===== src/rtl/data_ram_ws.sv =====
// Word-organised data memory with byte/halfword/word access, sign/zero extension
// and a fixed number of wait states per access behind a req/ready handshake.
module data_ram_ws #(
  parameter int ADDR_WIDTH  = 5,
  parameter int WAIT_CYCLES = 2
) (
  input  logic                  clk,
  input  logic                  rst,
  input  logic                  req,
  input  logic                  we,
  input  logic [ADDR_WIDTH+1:0] addr,
  input  logic [1:0]            size,
  input  logic                  sign_ext,
  input  logic [31:0]           wdata,
  output logic [31:0]           rdata,
  output logic                  ready,
  output logic                  err,
  output logic                  busy
);

  localparam int DATA_W = 32;
  localparam int DEPTH  = 1 << ADDR_WIDTH;

  typedef enum logic [1:0] {IDLE, WAIT, DONE} state_t;

  state_t                  state;
  logic [3:0]              cnt;
  logic                    we_p0;
  logic                    sext_p0;
  logic [ADDR_WIDTH+1:0]   addr_p0;
  logic [1:0]              size_p0;
  logic [DATA_W-1:0]       wdata_p0;
  logic [DATA_W-1:0]       mem [DEPTH];
  logic [ADDR_WIDTH-1:0]   word_idx;
  logic                    access;

  function automatic logic misaligned(input logic [1:0] sz, input logic [1:0] lo);
    return (sz == 2'b11) || (sz == 2'b01 && lo[0]) || (sz == 2'b10 && lo != 2'b00);
  endfunction

  // Only the addressed lanes take the low bits of the store data.
  function automatic logic [DATA_W-1:0] merge_store(input logic [DATA_W-1:0] old,
                                                    input logic [DATA_W-1:0] wd,
                                                    input logic [1:0]        sz,
                                                    input logic [1:0]        lo);
    logic [DATA_W-1:0] r;
    r = old;
    case (sz)
      2'b00:   r[{lo, 3'b000} +: 8]     = wd[7:0];
      2'b01:   r[{lo[1], 4'b0000} +: 16] = wd[15:0];
      default: r = wd;
    endcase
    return r;
  endfunction

  function automatic logic [DATA_W-1:0] load_extract(input logic [DATA_W-1:0] word,
                                                     input logic [1:0]        sz,
                                                     input logic [1:0]        lo,
                                                     input logic              sx);
    logic signed [7:0]  b;
    logic signed [15:0] h;
    b = word[{lo, 3'b000} +: 8];
    h = word[{lo[1], 4'b0000} +: 16];
    case (sz)
      2'b00:   return sx ? DATA_W'(b) : {24'h0, b};
      2'b01:   return sx ? DATA_W'(h) : {16'h0, h};
      default: return word;
    endcase
  endfunction

  assign word_idx = addr_p0[ADDR_WIDTH+1:2];
  assign access   = (state == WAIT) && (cnt == 4'd0);

  always_ff @(posedge clk) begin
    if (rst) begin
      state <= IDLE;
      cnt   <= 4'd0;
      ready <= 1'b0;
      err   <= 1'b0;
      busy  <= 1'b0;
      rdata <= '0;
    end else begin
      ready <= 1'b0;
      err   <= 1'b0;
      case (state)
        IDLE: begin
          if (req) begin
            busy <= 1'b1;
            if (misaligned(size, addr[1:0])) begin
              state <= DONE;
              ready <= 1'b1;
              err   <= 1'b1;
            end else begin
              state <= WAIT;
              cnt   <= 4'(WAIT_CYCLES);
            end
          end
        end
        WAIT: begin
          if (cnt != 4'd0) begin
            cnt <= cnt - 4'd1;
          end else begin
            state <= DONE;
            ready <= 1'b1;
            if (!we_p0) rdata <= load_extract(mem[word_idx], size_p0, addr_p0[1:0], sext_p0);
          end
        end
        DONE: begin
          state <= IDLE;
          busy  <= 1'b0;
        end
        default: state <= IDLE;
      endcase
    end
  end

  // Request capture; later input changes are invisible to the access in flight.
  always_ff @(posedge clk) begin
    if (state == IDLE && req) begin
      we_p0    <= we;
      addr_p0  <= addr;
      size_p0  <= size;
      sext_p0  <= sign_ext;
      wdata_p0 <= wdata;
    end
  end

  // A reset edge suppresses any pending write.
  always_ff @(posedge clk) begin
    if (!rst && access && we_p0)
      mem[word_idx] <= merge_store(mem[word_idx], wdata_p0, size_p0, addr_p0[1:0]);
  end

endmodule


===== config.mk =====
export PLATFORM = asap7
export DESIGN_NAME = data_ram_ws
export DESIGN_NICKNAME = d
export VERILOG_FILES = /design/src/rtl/data_ram_ws.sv
export SDC_FILE = /design/constraint.sdc
export NUM_CORES = 1
export LEC_CHECK = 0
export BUFFER_PORTS_ARGS = -buffer_cell BUFx2_ASAP7_75t_R
export CAP_MARGIN = 20
export CORE_MARGIN = 1
export CORE_UTILIZATION = 55
export CORNER = TC
export DETAILED_ROUTE_END_ITERATION = 7
export GPL_TIMING_DRIVEN = 0
export PLACE_DENSITY = 0.7
export SYNTH_ARGS = -nofsm -noshare
export SYNTH_HDL_FRONTEND = slang
export SYNTH_SLANG_ARGS = --single-unit
export TNS_END_PERCENT = 30

===== constraint.sdc =====
# times in ps, capacitances in fF
create_clock -name clk -period 1080 [get_ports clk]
set_input_delay 216 -clock clk [delete_from_list [all_inputs] [get_ports clk]]
set_output_delay 216 -clock clk [all_outputs]
set_load 0.5 [all_outputs]

==> results of run 1 <==
==> sequential cells by signal, indices dropped and copies added, names as in the netlist, 2 cells and up, named ones only <==
| register | cells |
|---|---|
| mem | 1024 |
| wdata_p0 | 32 |
| rdata | 32 |
| size_p0 | 2 |
| addr_p0 | 7 |
| state | 2 |
| cnt | 4 |
==> synth_stat cells <==
cell | instances | share of area
AND2x2 | 193 | 0.022
AND3x1 | 11 | 0.0013
AND4x1 | 1 | 0.00013
AO21x1 | 545 | 0.062
AO21x2 | 27 | 0.0036
AO221x1 | 26 | 0.0049
AO221x2 | 1 | 0.00021
AO222x2 | 4 | 0.00091
AO22x1 | 6 | 0.0010
AO22x2 | 1 | 0.00019
AO32x1 | 17 | 0.0026
AO33x2 | 52 | 0.0099
AOI21x1 | 16 | 0.0024
BUFx12f | 7 | 0.0024
BUFx2 | 459 | 0.044
BUFx3 | 66 | 0.0075
BUFx4f | 12 | 0.0018
BUFx6f | 14 | 0.0027
DFFHQNx1 | 1113 | 0.42
INVx1 | 538 | 0.031
INVx2 | 1 | 0.000076
INVx4 | 1 | 0.00011
NAND2x1 | 996 | 0.11
NOR2x1 | 301 | 0.034
OA211x2 | 429 | 0.065
OA21x2 | 840 | 0.11
OA31x2 | 4 | 0.0011
OAI21x1 | 2 | 0.00030
OAI22x1 | 18 | 0.0034
OR2x2 | 196 | 0.022
OR3x1 | 199 | 0.023
OR4x1 | 12 | 0.0016
==> layer usage <==
metal	vias up	wire length, um	share of wire
M6	20	126	0.0045
M7	-	89	0.0032
M1	20490	-	-
M2	33550	8599	0.31
M4	749	4920	0.18
M3	6054	12600	0.45
M5	77	1400	0.050
==> worst max-delay path: stages (launching register included) <==
cell	delay, ps
DFFHQNx1	77
INVx1	19
BUFx2	39
BUFx2	54
BUFx2	60
OR3x1	45
AO33x2	43
OR2x2	42
OA21x2	29
OR2x2	37
BUFx2	47
OA21x2	30
==> layout by cell type (no fill, tap or decap), drive strengths merged <==
cell    Yosys  final
AND2      193    193
AO32       17     17
OR2       196    196
AO22        7      7
AND3       11     11
NOR2      301    301
AOI21      16     16
OA31        4      4
OA21      840    840
OR4        12     12
NAND2     996    996
OA211     429    429
AND4        1      1
OAI22      18     18
AO221      27     27
DFFHQN   1113   1113
INV       540    558
BUF       558    728
OAI21       2      2
AO21      572    572
OR3       199    199
AO33       52     52
AO222       4      4
==> area by class of cell <==
type	instances	area, um2	area share
Timing Repair Buffer	80	5.832	0.007206
Tap cell	346	10.09	0.01247
Inverter	540	23.68	0.02926
Clock buffer	90	24.98	0.03086
Buffer	558	44.51	0.05500
Multi-Input combinational cell	3897	374.1	0.4623
Clock inverter	18	1.560	0.001928
Sequential cell	1113	324.6	0.4010
==> power by group through the flow <==
| stage | Clock [W] | Sequential, W | Combinational [W] |
|---|---|---|---|
| finish | 0.000953 | 0.00138 | 0.00106 |
| global route | 0.000973 | 0.00138 | 0.00107 |
| CTS | 0.000940 | 0.00139 | 0.00103 |
| detailed placement | 0 | 0.00143 | 0.00102 |
| global placement | 0 | 0.00143 | 0.00102 |
| floorplan | 0 | 0.00142 | 0.000752 |
==> stage by stage <==
step | cell area (um2) | hold WS (ps) | power (W) | utilization
floorplan | 766.9 | 53.63 | 0.002172 | -
global placement | 782.8 | 54.75 | 0.002447 | 0.5630
detailed placement | 782.8 | 55.29 | 0.002448 | 0.5630
CTS | 809.3 | 55.25 | 0.003351 | 0.5821
global route | 809.3 | 57.01 | 0.003424 | 0.5821
finish | 809.3 | 54.83 | 0.003395 | 0.5821
==> cells by family after synthesis <==
logic type	share of synthesized area
DFF	0.4232
buffers and inverters	0.08892
AOI/OAI and AO/OA	0.2699
and+or+nand+nor	0.2180
==> how the worst min path moves through the flow <==
| stage | slack (ps) | to | start | cells past startpoint |
|---|---|---|---|---|
| after floorplan | 54 | mem[20][16] | mem[20][16] | 1 |
| after global placement | 55 | mem[20][18] | mem[20][18] | 1 |
| after detailed placement | 55 | mem[20][19] | mem[20][19] | 1 |
| after CTS | 55 | mem[20][28] | mem[20][28] | 1 |
| after global routing | 57 | mem[20][26] | mem[20][26] | 1 |
| final | 55 | mem[20][16] | mem[20][16] | 1 |
==> results.toml, run 1 <==
[route]
wirelength_um = 27730
vias = 60940
via_per_inst = 9.174
dr.pass1.iters = 7
wl_per_cell_um = 4.175
drc = 0
drt_iter0_markers = 1593
drtAntennaViolNets = 0

[die]
die_w_um = 39.34
core_um2 = 1390
num_io_pins = 81
start_util = 0.5516
dieArea_um2 = 1548
die_h_um = 39.34
std_cell_rows = 138

[power_and_ir_drop]
p_per_area_nw_per_um2 = 4195
intPower_w = 0.002238
p_sw_w = 0.001157
power_frac_seq = 0.407
p_clk_frac = 0.281
p_comb_frac = 0.312
leakagePower_nw = 792.9
switching_share = 0.3407
ir_drop_uv = 2475

[worst_setup_path]
critPathCaptureType = "flip-flop"
cp-endpoint = "mem[27][12]"
path_max_fanout = 10
r2r-end = "mem[27][12]"
critPathKind = "flip-flop to flip-flop"
rr_worst_depth = 11
start_kind = "flip-flop"
arrival_ps = 673
r2r_setup_slack_ps = 510
cp_data_required_time_ps = 1183

[grt]
grt_pass1_vias = 49380
m4_usage = 0.09624
grt.m2_usage = 0.4424
overflow = 0
m3_usage = 0.3980
grt_pass1_wl_um = 36580
grtUsageTotal = 0.2049
grt_max_degree = 26
busiest_layer = "M2"

[placed_design]
place_ws_ps = 454.3
dp_cells = 6534
place.gp.congestion = 0.6895
place_hpwl_um = 20170
portBuffers = 80

[clock_tree]
clkLatencyLatePin_ps = 122
cts_hold_buf = 0
clock_path_buffers = 3
postCtsSetupBuffers = 0
cts_tree = "built"
cts_resized = 0
clock_sinks = 1113
path_clk_slew_ps = 23
htreeDepth = 2
cts_made_buffers = 60
root_buffer = "BUFx8"

[synth]
synthCells = 6108
yosysWarningCount = 1
synth.avg_cell_area_um2 = 0.1256
syn_area_um2 = 766.9
syn_nets = 6154
synth_seq_area_share = 0.4232
synth_seq_cells = 1113
synthDistinctLibCells = 32

[sta]
final_max_slew_viol_count = 0
hold_viol = 0
setup_tns_ps = 0
rsz0062_at_grt = "false"
setup_viol = 0
fin_skew_ps = 17.73
period_share = 0.5278
clock.fmax_mhz = 1754
timing.max_slew.rel_slack = 0.6104
min_period_ps = 570.0
setup_slack_ps = 510.0
worst_slew_pin_slew_ps = 124.7

[finish]
area_growth_pct = 5.536
nets = 6296
finalNonFillerCells = 6642
fillers = 7461
num_antenna_cells = 0
drive_above_1_share = 0.3963

[outcome]
status = "complete, no violations"

[worst_hold_path]
min-delay-path-class = "flip-flop to flip-flop"

[job]
max_cap_viol_count = 0
Power figures use the tool's default switching activity.
==> run 2: changes to the inputs <==
--- a/config.mk
+++ b/config.mk
@@ -12,7 +12,7 @@
 export CORNER = TC
 export DETAILED_ROUTE_END_ITERATION = 7
 export GPL_TIMING_DRIVEN = 0
-export PLACE_DENSITY = 0.7
+export PLACE_DENSITY = 0.73
 export SYNTH_ARGS = -nofsm -noshare
 export SYNTH_HDL_FRONTEND = slang
 export SYNTH_SLANG_ARGS = --single-unit
==> constraint.sdc (replaced) <==
# times in ps, capacitances in fF
create_clock -name clk -period 520 [get_ports clk]
set_input_delay 104 -clock clk [delete_from_list [all_inputs] [get_ports clk]]
set_output_delay 104 -clock clk [all_outputs]
set_load 0.5 [all_outputs]
==> run 2 against run 1 <==
Net effect:
- first-iteration DRC count up 2.8%
- register-to-register slack worse by 520 ps
- combinational power up 110%
- total power up 110%
- global-route usage down 0.27 points
- worst setup slack worse by 520 ps
- cell count up 0.26%
- sequential power up 110%
- the flow now finishes with violations (setup timing)
- wire length down 1.2%
- hold slack worse by 49 ps
==> results.toml, run 2 (synthesis results as in run 1) <==
[outcome]
status = "complete, but fails checks"
violations = "setup timing"

[finish]
largest_register_ff_count = 1024
fillers = 7357
num_antenna_cells = 0
final_core_util = 0.5837
reg_top3 = "mem: 1024 flops, rdata: 32 flops, wdata_p0: 32 flops"
mostFrequentLayoutCells = "1113 x DFFHQNx1, 994 x NAND2x1, 840 x OA21x2"
drive_above_1_share = 0.3997
area_growth_pct = 5.829
mostFrequentLayoutCell = "DFFHQNx1"
regMostFlops = "mem"
nets = 6310

[route]
wl_per_cell_um = 4.117
vias = 61050
drtAntennaViolNets = 0
wirelength_um = 27410
drc = 0
drt_iter0_markers = 1637
dr.pass1.iters = 5
via_per_inst = 9.168

[sta]
period_share = 1.021
final_max_slew_viol_count = 0
setup_tns_ps = -503.9
clock.fmax_mhz = 1884
setup_viol = 164
timing.max_slew.rel_slack = 0.5755
worst_slew_pin_slew_ps = 135.8
hold_viol = 0
min_period_ps = 530.7
fin_skew_ps = 15.64
rsz0062_at_grt = "true"
setup_slack_ps = -10.74

[worst_setup_path]
start_kind = "flip-flop"
arrival_ps = 633
critPathKind = "flip-flop to flip-flop"
worst_path_most_repeated_cell = "AO21x1"
path_max_fanout = 10
critPathCaptureType = "flip-flop"
cp_data_required_time_ps = 623
cp_cell_sequence = "BUFx6f, BUFx12f, BUFx3, BUFx2, AO21x1, AO21x1, OA21x2, OR4x1, AO21x1, BUFx2, AND2x2, AO21x1"
max_stage_delay_ps = 62
critPathSlowestCell = "OR4x1"

[clock_tree]
htreeDepth = 2
clkLatencyLatePin_ps = 120
path_clk_slew_ps = 19
cts_made_buffers = 59
cts_tree = "built"
clock_sinks = 1113
clock_path_buffers = 3
root_buffer = "BUFx8"

[die]
start_util = 0.5516
std_cell_rows = 138
dieArea_um2 = 1548
num_io_pins = 81
die_h_um = 39.34
die_w_um = 39.34
core_um2 = 1390

[grt]
grt.m2_usage = 0.4270
grt_pass1_vias = 49660
busiest_layer = "M2"
grtUsageTotal = 0.2021
m3_usage = 0.3914
grt_pass1_wl_um = 36180
grt_max_degree = 25
m4_usage = 0.1021
overflow = 0

[power_and_ir_drop]
leakagePower_nw = 796.2
p_per_area_nw_per_um2 = 8657
ir_drop_uv = 4467

[placed_design]
portBuffers = 80
place_hpwl_um = 19840
place.gp.congestion = 0.7004

[worst_hold_path]
min-delay-path-class = "primary input to flip-flop"

[job]
max_cap_viol_count = 0
run 2: changes by cell type in the layout (fill, tap and decap cells not counted), sizes merged:
cell,previous run,this run
BUF,728,753
INV,558,550
run 2: cell type report:
cell class                      instances  area [um2]  area share
Tap cell                              346       10.09     0.01243
Timing Repair Buffer                   98       7.188    0.008857
Multi-Input combinational cell       3897       374.4      0.4613
Inverter                              540       23.68     0.02918
Sequential cell                      1113       324.6      0.3999
Clock inverter                         10      0.9185    0.001132
Buffer                                555       45.59     0.05618
Clock buffer                          100       25.18     0.03103
run 2: path summary, 6_finish.rpt:
path,endpoint,slack (ps),startpoint,cells after the start
setup / recovery,mem[20][7],-11,flip-flop,12
setup reg to reg,mem[20][7],-11,flip-flop,12
hold reg to reg,mem[20][22],55,mem[20][22],1
hold / removal,wdata_p0[18],6,wdata[18],2
run 2: per-layer routing:
layer	vias up	wire length [um]
M1	20520	-
M2	33180	8180
M3	6345	12340
M4	880	5136
M5	105	1469
M6	21	195
M7	-	86
run 2: through the flow:
step	instance area [um2]	hold slack (ps)	power (W)	std cells	setup WS [ps]
after global routing	811.6	0.04212	0.007082	6659	-4.347
final	811.6	5.558	0.007026	6659	-10.74
after global placement	782.8	54.77	0.005057	6534	-12.22
after floorplan	766.9	53.63	0.004511	6108	113.7
after detailed placement	782.8	55.23	0.005062	6534	-8.709
after CTS	810.2	0.003525	0.006908	6658	0.9191
run 2: worst max-delay path, delay by kind of cell (launching register included):
family                 cells  cell delay, ps
AND/OR/NAND/NOR            2              93
buffers and inverters      5             188
AO/OA/AOI/OAI              5             156
flip-flops                 1              54
run 2: power by group:
| group | internal, W | switching (W) | total, W | leakage (nW) |
|---|---|---|---|---|
| clock | 0.00101 | 0.000931 | 0.00194 | 39.7 |
| sequential | 0.00276 | 0.000106 | 0.00287 | 244 |
| combinational | 0.000870 | 0.00134 | 0.00221 | 512 |
run 2: timing repair:
action                     CTS  global route
hold endpoints to repair    14             1
setup endpoints to repair  286           354
pin swaps                    0             2
hold buffers                14             1
gates resized for setup     16            63
setup buffers                1             1
cloned                       0             1
==> run 3: changes to the inputs <==
--- a/config.mk
+++ b/config.mk
@@ -12,7 +12,7 @@
 export CORNER = TC
 export DETAILED_ROUTE_END_ITERATION = 7
 export GPL_TIMING_DRIVEN = 0
-export PLACE_DENSITY = 0.73
+export PLACE_DENSITY_LB_ADDON = 0.12
 export SYNTH_ARGS = -nofsm -noshare
 export SYNTH_HDL_FRONTEND = slang
 export SYNTH_SLANG_ARGS = --single-unit
==> run 3 against run 2 <==
Net effect:
- the flow still finishes with violations (setup timing)
- register-to-register slack worse by 2 ps
- design area is 0.52% higher
- first-iteration DRC count is 4.1% higher
- sequential share of layout area is 0.21 points lower
- worst setup slack worse by 1.7 ps
- cell count is 0.50% higher
- hold slack worse by 1.1 ps
==> results.toml, run 3 (synthesis results as in run 1) <==
[sta]
rsz0062_at_grt = "true"
setup_viol = 244
fin_skew_ps = 16.23
worst_slew_pin_slew_ps = 135.5
setup_tns_ps = -1432
hold_viol = 0
clock.fmax_mhz = 1878
period_share = 1.024
min_period_ps = 532.4
timing.max_slew.rel_slack = 0.5766
setup_slack_ps = -12.43
final_max_slew_viol_count = 0

[finish]
mostFrequentLayoutCells = "1112 x DFFHQNx1, 995 x NAND2x1, 840 x OA21x2"
num_antenna_cells = 0
area_growth_pct = 6.382
drive_above_1_share = 0.4032
regMostFlops = "mem"
nets = 6340
reg_top3 = "mem: 1024 flops, rdata: 32 flops, wdata_p0: 32 flops"
mostFrequentLayoutCell = "DFFHQNx1"
largest_register_ff_count = 1024

[worst_setup_path]
critPathKind = "flip-flop to flip-flop"
arrival_ps = 639
critPathCaptureType = "flip-flop"
cp_data_required_time_ps = 626
path_max_fanout = 10
start_kind = "flip-flop"
r2r_setup_slack_ps = -12

[clock_tree]
root_buffer = "BUFx8"
clkLatencyLatePin_ps = 122
clock_path_buffers = 3
htreeDepth = 2
path_clk_slew_ps = 20
clock_sinks = 1113
cts_made_buffers = 60
cts_tree = "built"

[die]
start_util = 0.5516
die_h_um = 39.34
num_io_pins = 81
core_um2 = 1390
dieArea_um2 = 1548
die_w_um = 39.34
std_cell_rows = 138

[power_and_ir_drop]
p_sw_w = 0.002419
switching_share = 0.3393
p_per_area_nw_per_um2 = 8739
p_total_w = 0.007130
power_frac_seq = 0.403
intPower_w = 0.004710
leakagePower_nw = 802.1
ir_drop_uv = 4846
p_comb_frac = 0.319
p_clk_frac = 0.279

[placed_design]
place_hpwl_um = 20170
place.gp.congestion = 0.6951
portBuffers = 80

[route]
via_per_inst = 9.127
dr.pass1.iters = 6
routed-wl-m4_um = 4967
wl_per_cell_um = 4.135
vias = 61080
drc = 0
wirelength_um = 27670
drt_iter0_markers = 1704
drtAntennaViolNets = 0
m3WireLength_um = 12640
wl_m2_um = 8625

[grt]
overflow = 0
grt_pass1_vias = 49210
grt_max_degree = 24
grtUsageTotal = 0.2032
grt_pass1_wl_um = 36290

[outcome]
status = "complete, but fails checks"
violations = "setup timing"

[job]
max_cap_viol_count = 0

[worst_hold_path]
min-delay-path-class = "primary input to flip-flop"
[run 3: cell count changes in the layout (fill, tap and decap cells not counted), sizes merged]
cell,change
BUF,+31
INV,+2
[run 3: area by class of cell]
| cell class | count | area [um2] |
|---|---|---|
| timing repair buffer | 126 | 9.783 |
| buffer | 556 | 46.52 |
| fill | 7556 | 574.5 |
| sequential | 1113 | 324.6 |
| tap | 346 | 10.09 |
| clock buffer | 102 | 25.75 |
| multi-input combinational | 3897 | 374.4 |
| inverter | 540 | 23.69 |
| clock inverter | 12 | 1.050 |
[run 3: metal layers]
metal,GRT usage,part of all wire,up-vias
M6,0.004255,0.0034,18
M1,-,-,20590
M3,0.3953,0.46,5982
M5,0.06334,0.047,59
M2,0.4350,0.31,33620
M7,0.001989,0.0010,-
M4,0.1032,0.18,812
[run 3: worst paths after layout]
| kind | endpoint | startpoint | cells past startpoint |
|---|---|---|---|
| setup reg to reg | mem[19][15] | flip-flop | 12 |
| hold / removal | wdata_p0[26] | wdata[26] | 2 |
| hold reg to reg | mem[20][25] | mem[20][25] | 1 |
| setup / recovery | mem[19][15] | flip-flop | 12 |
[run 3: power groups by stage]
stage	clock network (W)	logic [W]	registers, W
after floorplan	0	0.00156	0.00295
after global placement	0	0.00211	0.00296
after detailed placement	0	0.00212	0.00296
after CTS	0.00196	0.00214	0.00288
after global routing	0.00203	0.00228	0.00288
final	0.00199	0.00227	0.00287
[run 3: stage by stage]
step / std cells / hold slack (ps) / util / instance area (um2) / setup WS [ps]
6_report: 6692 / 4.448 / 0.5868 / 815.8 / -12.43
5_1_grt: 6692 / 0.6484 / 0.5868 / 815.8 / -9.876
4_1_cts: 6673 / 0.02780 / 0.5842 / 812.2 / -11.13
3_5_place_dp: 6534 / 55.17 / 0.5630 / 782.8 / -25.74
3_3_place_gp: 6534 / 54.70 / 0.5630 / 782.8 / -28.12
2_1_floorplan: 6108 / 53.63 / - / 766.9 / 113.7
[run 3: critical path, stage by stage (launching register included)]
cell      delay (ps)
DFFHQNx1          55
BUFx6f            31
BUFx12f           29
BUFx12f           20
BUFx6f            32
OA211x2           37
AO21x1            28
OA21x2            26
OR4x2             62
AO21x1            29
AO222x2           63
BUFx6f            36
OA21x2            26
[run 3: repair_timing]
action                     CTS  global route
cloned                       0             9
hold endpoints to repair    25             1
setup endpoints to repair  361           402
setup buffers                0            11
resized for setup           43            73
pin swaps                    1             8
hold buffers                25             1
